==> src/rtl/tx_gearbox_seq.sv <==
// TX gearbox sequencer: brings the link up after transceiver ready plus a holdoff,
// then drives the 33-cycle gearbox sequence, encoder pause, word select and header-valid strobes.
module tx_gearbox_seq #(
  parameter int unsigned INIT_HOLDOFF = 64,
  parameter int unsigned PAUSE_INDEX  = 32
) (
  input  logic       i_txc,
  input  logic       i_reset_n,
  input  logic       i_gt_ready,
  output logic [5:0] o_gearbox_seq,
  output logic       o_tx_pause,
  output logic       o_frame_word,
  output logic       o_header_valid,
  output logic       o_init_done,
  output logic [1:0] o_state
);

  typedef enum logic [1:0] {
    IDLE       = 2'd0,
    WAIT_READY = 2'd1,
    HOLDOFF    = 2'd2,
    RUN        = 2'd3
  } state_t;

  localparam logic [15:0] HOLD_LAST = 16'(INIT_HOLDOFF - 1);
  localparam logic [5:0]  SEQ_LAST  = 6'd32;
  localparam logic [5:0]  PAUSE_SEQ = 6'(PAUSE_INDEX);

  state_t      state, state_nxt;
  logic [15:0] hold_cnt, hold_cnt_nxt;
  logic [5:0]  seq_nxt;
  logic        active_nxt, continuing;
  logic        pause_nxt, frame_nxt, header_nxt, done_nxt;

  // State register; every output is registered alongside it.
  always_ff @(posedge i_txc or negedge i_reset_n) begin
    if (!i_reset_n) begin
      state          <= IDLE;
      hold_cnt       <= '0;
      o_gearbox_seq  <= '0;
      o_tx_pause     <= 1'b0;
      o_frame_word   <= 1'b0;
      o_header_valid <= 1'b0;
      o_init_done    <= 1'b0;
    end else begin
      state          <= state_nxt;
      hold_cnt       <= hold_cnt_nxt;
      o_gearbox_seq  <= seq_nxt;
      o_tx_pause     <= pause_nxt;
      o_frame_word   <= frame_nxt;
      o_header_valid <= header_nxt;
      o_init_done    <= done_nxt;
    end
  end

  assign o_state = state;

  // Next-state logic; loss of ready wins over every other transition.
  always_comb begin
    state_nxt = state;
    unique case (state)
      IDLE:       state_nxt = WAIT_READY;
      WAIT_READY: if (i_gt_ready) state_nxt = HOLDOFF;
      HOLDOFF: begin
        if (!i_gt_ready)                state_nxt = WAIT_READY;
        else if (hold_cnt == HOLD_LAST) state_nxt = RUN;
      end
      RUN:        if (!i_gt_ready) state_nxt = WAIT_READY;
      default:    state_nxt = IDLE;
    endcase
  end

  // Next values of the registered outputs, derived from the upcoming state.
  always_comb begin
    active_nxt = (state_nxt == HOLDOFF) || (state_nxt == RUN);
    continuing = active_nxt && ((state == HOLDOFF) || (state == RUN));

    if (!continuing || (o_gearbox_seq == SEQ_LAST)) seq_nxt = '0;
    else                                            seq_nxt = o_gearbox_seq + 6'd1;

    pause_nxt = active_nxt && (seq_nxt == PAUSE_SEQ);

    // Word select restarts at 0 each period so 33 cycles carry exactly 16 blocks.
    if (!active_nxt || (seq_nxt == '0)) frame_nxt = 1'b0;
    else if (pause_nxt)                 frame_nxt = o_frame_word;
    else                                frame_nxt = ~o_frame_word;

    header_nxt = active_nxt && !frame_nxt && !pause_nxt;
    done_nxt   = (state_nxt == RUN);

    if ((state_nxt == HOLDOFF) && (state != HOLDOFF))  hold_cnt_nxt = '0;
    else if ((state == HOLDOFF) && (hold_cnt != '1))   hold_cnt_nxt = hold_cnt + 16'd1;
    else                                               hold_cnt_nxt = hold_cnt;
  end

endmodule

==> config.mk <==
export PLATFORM = ihp-sg13g2
export DESIGN_NAME = tx_gearbox_seq
export DESIGN_NICKNAME = d
export VERILOG_FILES = /design/src/rtl/tx_gearbox_seq.sv
export SDC_FILE = /design/constraint.sdc
export NUM_CORES = 1
export LEC_CHECK = 0
export ABC_AREA = 1
export BUFFER_PORTS_ARGS = -buffer_cell sg13g2_buf_2
export CAP_MARGIN = 20
export CORE_UTILIZATION = 55
export DETAILED_ROUTE_END_ITERATION = 10
export PLACE_DENSITY = 0.77
export RECOVER_POWER = 100
export SKIP_CTS_REPAIR_TIMING = 1
export SLEW_MARGIN = 20
export SYNTH_ARGS = -nofsm -noshare
export SYNTH_HDL_FRONTEND = slang
export SYNTH_SLANG_ARGS = --single-unit
==> constraint.sdc <==
create_clock -name i_txc -period 2.1 [get_ports i_txc]
set_clock_uncertainty 0.05 [all_clocks]
set_input_delay 0.105 -clock i_txc [delete_from_list [all_inputs] [get_ports i_txc]]
set_output_delay 0.105 -clock i_txc [all_outputs]
set_load 0.02 [all_outputs]
======== Yosys cells after proc, flatten, opt, wreduce, memory -nomap -nowiden ========
Cells that the tools add are included.
word-level totals
  register bits after elaboration ......... 28
  logic and storage cells ................. 47
cells by class
  add/subtract/negate cells ............... 2
  equality and inequality tests ........... 10
  mux-type cells .......................... 10
  bitwise logic cells ..................... 1
  reduce and logical (&&, ||, !) cells .... 17
operator list
  cell                                                                     number
  16-bit two-way mux                                                       2
  16-bit by 1-bit adder with 16-bit output (second input constant)         1
  16-bit by 6-bit equality test with 1-bit output (second input constant)  1
  16-bit != test (second input constant)                                   1
  6-bit equality test (second input constant)                              2
  2-bit equality test (second input constant)                              4
  2-bit two-way mux                                                        4
  2-bit case mux with 4 select lines                                       1
  6-bit by 1-bit adder with 6-bit output (second input constant)           1
  1-bit logical AND                                                        6
  6-bit zero test                                                          1
  6-bit two-way mux                                                        1
  1-bit zero test                                                          4
  1-bit logical OR                                                         4
  2-bit by 1-bit equality test with 1-bit output (second input constant)   1
  2-bit zero test                                                          1
  1-bit two-way mux                                                        2
  2-bit != test (second input constant)                                    1
  2-bit nonzero test                                                       1
  1-bit inverter                                                           1

======== Depth between registers and ports, before layout ========
Gate-level depths: netlist of the first run.
  depth after elaboration ................. 17
  depth in mapped cells ................... 11

======== Worst setup path before layout of the first run ========
OpenSTA, ideal clock, no wires.
  kind .................................... register -> register
  from .................................... reg hold_cnt[1]
  to ...................................... reg hold_cnt[10]
  library setup time ...................... 120 ps
  data arrival time ....................... 1428 ps
  required time ........................... 1930 ps
  slack ................................... 502 ps
  stages on the path, launching flop included .. 12
  path buffers ............................ 1
  cell sequence ........................... dfrbpq_1 -> nand2_2 -> nor3_2 -> nand4_1 -> nor3_2 -> nand4_1 -> nor3_2 -> nand3_1 -> nand2_2 -> buf_8 -> nand3_1 -> nand2_1
between the ends
  word-level cells in the longest chain between the ends .. 7
  elaborated cells on any way between the ends .. 12
  those cells by class .................... 1 x add/sub; 3 x eq/ne; 5 x mux; 3 x reduce/logical
RTL lines
  item                                                             line  source
  start, declared                                                  30    logic [15:0] hold_cnt, hold_cnt_nxt;
  start signal, assigned                                           47    hold_cnt <= hold_cnt_nxt;
  16-bit by 6-bit equality test with 1-bit output                  66    else if (hold_cnt == HOLD_LAST) state_nxt = RUN;
  2-bit two-way mux                                                66
  2-bit two-way mux                                                65    if (!i_gt_ready) state_nxt = WAIT_READY;
  2-bit case mux with 4 select lines                               61    unique case (state)
  2-bit equality test                                              91    if ((state_nxt == HOLDOFF) && (state != HOLDOFF)) hold_cnt_nxt = '0;
  1-bit logical AND                                                91
  16-bit two-way mux / 2-bit nonzero test (equally long branches)  --
Several ways; a longest one is shown, not always the timed one. The select of a mux whose other input is x is not followed.
A chain may end at the register's enable or synchronous reset.

======== Final worst setup path of the first run ========
  from .................................... reg hold_cnt[0]
  to ...................................... reg hold_cnt[10]
Same word-level chain as after synthesis.

==> results.yml, run 1 <==
yosys:
  syn_area_um2: 2586
  synth_ff_type: "dfrbpq_1"
  ys_warn_count: 1
  synth_nets: 181
  synth_cell_types: 19
  synth_area_per_cell_um2: 14.53
  yosys_register_bits: 28
  synth_cells: 178
  yosysSeqAreaShare_pct: 53.05
cells_and_area:
  regArea_um2: 1372
  final_common_cell: "nand2_1"
  multi_input_area_um2: 997.9
  drive_above_1_share_pct: 5.825
  syn_to_final_growth_pct: 7.649
  fillCellCount: 242
  diodes: 0
  fin_nets: 211
  final_area_um2: 2783
  final_cell_mix: "nand2_1, inv_1, dfrbpq_1, buf_1, nor2_1"
min_path:
  min_to: "o_state[1]"
  holdPathStages: 3
  min_path_type: "in -> reg"
  min_from: "i_gt_ready"
routing:
  ant_nets: 0
  metal3_length_um: 1650
  top_layer: "Metal4"
  dr_wl_metal4_um: 187
  wl_metal2_um: 2033
  drtIter0Drc: 97
  via_per_inst: 5.738
  drcViolationCount: 0
  post_drt_wl_per_cell_um: 18.79
  firstDrtPassIters: 4
  wirelength_um: 3871
  via_count: 1182
placed_design:
  portBuffers: 14
  place.gp.congestion: 0.5120
  dp_hpwl_um: 3099
  placed_cell_area_um2: 2738
  dpl_worst_slack_ns: 0.1655
global_route:
  grt_overflow: 0
  grt_max_degree: 9
  grt_pass1_vias: 1185
  antenna_found_initial: 0
  grt_util_all_layers_pct: 5.507
  grt_pass1_wl_um: 6652
power:
  power_leakage_nw: 107.6
  irDropWorstVdd_uv: 4154
  p_per_area_nw_per_um2: 342.8
  fin_total_pwr_mw: 0.9540
critical_path:
  r2r_setup_slack_ns: 0.22
  cp_data_arrival_time_ns: 1.92
  path_max_fanout: 8
  worstSetupEndpointType: "register"
  crit_type: "reg -> reg"
  r2r_start: "hold_cnt[0]"
  reg2reg_to: "hold_cnt[10]"
  ff2ff_path_depth: 12
  cp_data_required_time_ns: 2.14
  startpoint_type: "register"
timing:
  whs_ns: 0.02795
  slew_headroom_pct: 90.97
  maxSlewViolCount: 0
  finalWorstSetupSlack_ns: 0.2218
  setup_viol: 0
  min_period_over_period_pct: 89.44
  hold_viol: 0
  min_period_ns: 1.878
  tightest_slew_ns: 0.2265
  fmax_mhz: 532.4
  drv_fanout: 0
die:
  die_area_um2: 10730
  die_y_um: 103.6
  initial_core_util_pct: 59.03
  io_pins: 15
  core_area_um2: 4380
  rows: 17
  taps: 0
  die_x_um: 103.6
clock_network:
  htreeDepth: 2
  cts_tree: "done"
  cts.sinks: 28
  path_clk_slew_ns: 0.07
  clock_latency_ns: 0.20
  clk_path_buf_depth: 2
  cts_made_buffers: 5
  cts_root_buffer: "buf_2"
status:
  status: "complete, no violations"
job:
  max-cap-violations: 0
-- kinds of logic after synthesis --
family / after synthesis / share of synthesized area (%)
AOI/OAI and AO/OA: 4 / 1.404
buffers and inverters: 35 / 8.351
and+or+nand+nor: 109 / 36.07
xor gates and xnor gates: 2 / 1.123
DFF: 28 / 53.05
-- worst max path at each step --
stage | end | from | slack [ns]
2_1_floorplan | hold_cnt[10] | hold_cnt[1] | 0.50
3_3_place_gp | hold_cnt[11] | hold_cnt[1] | 0.30
3_5_place_dp | hold_cnt[13] | hold_cnt[0] | 0.17
4_1_cts | hold_cnt[13] | hold_cnt[0] | 0.13
5_1_grt | hold_cnt[12] | hold_cnt[0] | -0.02
6_report | hold_cnt[10] | hold_cnt[0] | 0.22
-- power breakdown --
group / total [mW] / switching [mW] / internal (mW)
clock: 0.148 / 0.100 / 0.0480
combinational: 0.0599 / 0.0417 / 0.0182
sequential: 0.746 / 0.00910 / 0.737
-- critical path, cell delays in order, from the launching register on --
cell and delay, ns:
dfrbpq_1 0.22, nand2_2 0.09, nor3_2 0.15, nand4_1 0.14, buf_2 0.11, nor3_2 0.08
nand4_1 0.21, nor3_2 0.14, nand3_1 0.13, nand2_2 0.11, buf_1 0.18, nand3_1 0.11
nand2_1 0.05
-- per-stage QoR --
step / utilization [%] / cells / setup TNS, ns
global placement: 62.51 / 198 / 0
detailed placement: 62.51 / 198 / 0
CTS: 63.55 / 203 / 0
global route: 63.55 / 206 / -0.08567
finish: 63.55 / 206 / 0
floorplan: - / 178 / 0
-- cell type report --
class	count	area share, %
sequential	28	49.28
clock buffer	5	1.630
timing repair buffer	27	7.171
inverter	31	6.063
multi-input combinational	115	35.85
-- per-layer routing --
layer / global-route usage, % / vias up
Metal1: - / 649
Metal2: 14.57 / 491
Metal3: 8.283 / 42
Metal4: 0 / 0
Metal5: 0 / -
-- sequential cells by signal, indices dropped and copies added, names as in the netlist --
signal          count
hold_cnt           16
o_gearbox_seq       6
o_state             2
o_frame_word        1
o_header_valid      1
o_init_done         1
o_tx_pause          1
-- synthesized netlist by cell type, drive strengths merged, types with 2 or more instances --
library cell | n | area, um2
nand4 | 12 | 130.6
nand2b | 2 | 18.14
nor2 | 21 | 152.4
nand2 | 39 | 290.3
dfrbpq | 28 | 1372
buf | 4 | 47.17
a21oi | 2 | 18.14
nand3 | 19 | 172.4
inv | 31 | 168.7
o21ai | 2 | 18.14
nor3 | 14 | 148.8
Note: power is estimated with default switching activity, not from simulation.
==> run 2, diff against run 1 <==
==> constraint.sdc (replaced) <==
create_clock -name i_txc -period 2.1 [get_ports i_txc]
set_clock_uncertainty 0.05 [all_clocks]
set_input_delay 0.315 -clock i_txc [delete_from_list [all_inputs] [get_ports i_txc]]
set_output_delay 0.315 -clock i_txc [all_outputs]
set_load 0.02 [all_outputs]
==> run 2 against run 1 <==
Compared with the run above: final cell count decreased by 0.49%; global-route usage increased by 0.33 points; critical path type unchanged; count of clock-buffer cells in the layout unchanged; clock power about the same; die area unchanged; utilization decreased by 0.17 points; worst setup slack got worse by 0.058 ns; largest power group unchanged.
==> results.yml, run 2 (same netlist as run 1, synthesis figures left out) <==
timing:
  setup_viol: 0
  finalSetupTns_ns: 0
  hold_viol: 0
  fmax_mhz: 516.6
  maxSlewViolCount: 0
  min_period_over_period_pct: 92.18
  drv_fanout: 0
  tightest_slew_ns: 0.2214
  min_period_ns: 1.936
  slew_headroom_pct: 91.17
die:
  die_y_um: 103.6
  rows: 17
  taps: 0
  core_area_um2: 4380
  die_area_um2: 10730
  die_x_um: 103.6
  initial_core_util_pct: 59.03
  io_pins: 15
job:
  max-cap-violations: 0
routing:
  wirelength_um: 4023
  post_drt_wl_per_cell_um: 19.62
  via_count: 1245
  via_per_inst: 6.073
  drcViolationCount: 0
  drtIter0Drc: 83
  firstDrtPassIters: 4
  ant_nets: 0
global_route:
  antenna_found_initial: 0
  grtUsagemetal3_pct: 8.249
  grt_max_degree: 9
  grt_overflow: 0
  grt_pass1_vias: 1273
  metal4_usage_pct: 0.4098
  use_metal2_pct: 15.76
  grt_pass1_wl_um: 7185
  grt_util_all_layers_pct: 5.838
  grt.busiest_layer: "Metal2"
cells_and_area:
  syn_to_final_growth_pct: 7.368
  fin_nets: 210
  regMostFlops: "hold_cnt"
  final_cell_mix: "nand2_1, inv_1, dfrbpq_1, buf_1, nor2_1"
  final_common_cell: "nand2_1"
  drive_above_1_share_pct: 5.854
  post_layout_nonfiller_instances: 205
  diodes: 0
  largest_register_ffs: 16
  fillCellCount: 246
power:
  irDropWorstVdd_uv: 3041
  p_per_area_nw_per_um2: 343.9
  fin_total_pwr_mw: 0.9547
  power_leakage_nw: 107.1
critical_path:
  worstSetupEndpointType: "register"
  r2r_start: "hold_cnt[1]"
  ff2ff_path_depth: 12
  r2r_setup_slack_ns: 0.16
  path_max_fanout: 8
  reg2reg_to: "hold_cnt[11]"
  startpoint_type: "register"
  cp_data_arrival_time_ns: 1.97
  cp_data_required_time_ns: 2.14
  crit_type: "reg -> reg"
clock_network:
  htreeDepth: 2
  cts_made_buffers: 5
  path_clk_slew_ns: 0.08
  cts_tree: "done"
  cts_root_buffer: "buf_2"
  cts.sinks: 28
  clock_latency_ns: 0.20
  clk_path_buf_depth: 2
min_path:
  min_to: "o_state[1]"
  min_path_type: "in -> reg"
  holdPathStages: 3
  min_from: "i_gt_ready"
placed_design:
  portBuffers: 14
  dp_cells: 198
  place.gp.congestion: 0.5120
  dp_hpwl_um: 3199
status:
  status: "complete, no violations"
[run 2: changes by cell type in the layout (fill, tap and decap cells not counted)]
cell	change
buf_1	-1
[run 2: cell type report]
type	instances	area, um2	share of cell area, %
multi-input cells	115	997.9	35.95
repair buffers	26	192.3	6.928
clock buffers	5	45.36	1.634
flip-flops and latches	28	1372	49.41
inverters	31	168.7	6.078
[run 2: power by group]
part	internal [mW]	switching, mW	total, mW
logic	0.0182	0.0421	0.0603
registers	0.736	0.00910	0.746
clock network	0.0480	0.101	0.149
[run 2: per-stage QoR]
step / worst slack (ns) / cell area (um2) / util [%] / hold WS [ns]
after global routing: -0.001067 / 2776 / 63.38 / 0.2243
after CTS: 0.1336 / 2783 / 63.55 / 0.2346
after detailed placement: 0.1582 / 2738 / 62.51 / 0.2237
after floorplan: 0.5024 / 2586 / - / 0.2193
final: 0.1642 / 2776 / 63.38 / 0.2398
after global placement: 0.3033 / 2738 / 62.51 / 0.2231
[run 2: layer usage]
| layer | wire length (um) | up-vias |
|---|---|---|
| Metal5 | 0 | - |
| Metal3 | 1703 | 41 |
| Metal1 | - | 647 |
| Metal2 | 2118 | 557 |
| Metal4 | 201 | 0 |
[run 2: worst max path at each step]
stage                 from           end  slack, ns  depth (start not counted)
6_report       hold_cnt[1]  hold_cnt[11]       0.16                         12
5_1_grt        hold_cnt[0]  hold_cnt[11]     -0.001                         12
4_1_cts        hold_cnt[0]  hold_cnt[11]       0.13                         11
3_5_place_dp   hold_cnt[0]  hold_cnt[11]       0.16                         11
3_3_place_gp   hold_cnt[1]  hold_cnt[11]       0.30                         11
2_1_floorplan  hold_cnt[1]  hold_cnt[10]       0.50                         11
[run 2: critical path: stages (launching register included)]
cell	delay [ns]
dfrbpq_1	0.22
nand2_2	0.09
nor3_2	0.15
nand4_1	0.23
nor3_2	0.13
nand4_1	0.13
buf_2	0.11
nor3_2	0.10
nand3_1	0.13
nand2_2	0.10
buf_1	0.18
nand3_1	0.12
nand2_1	0.06
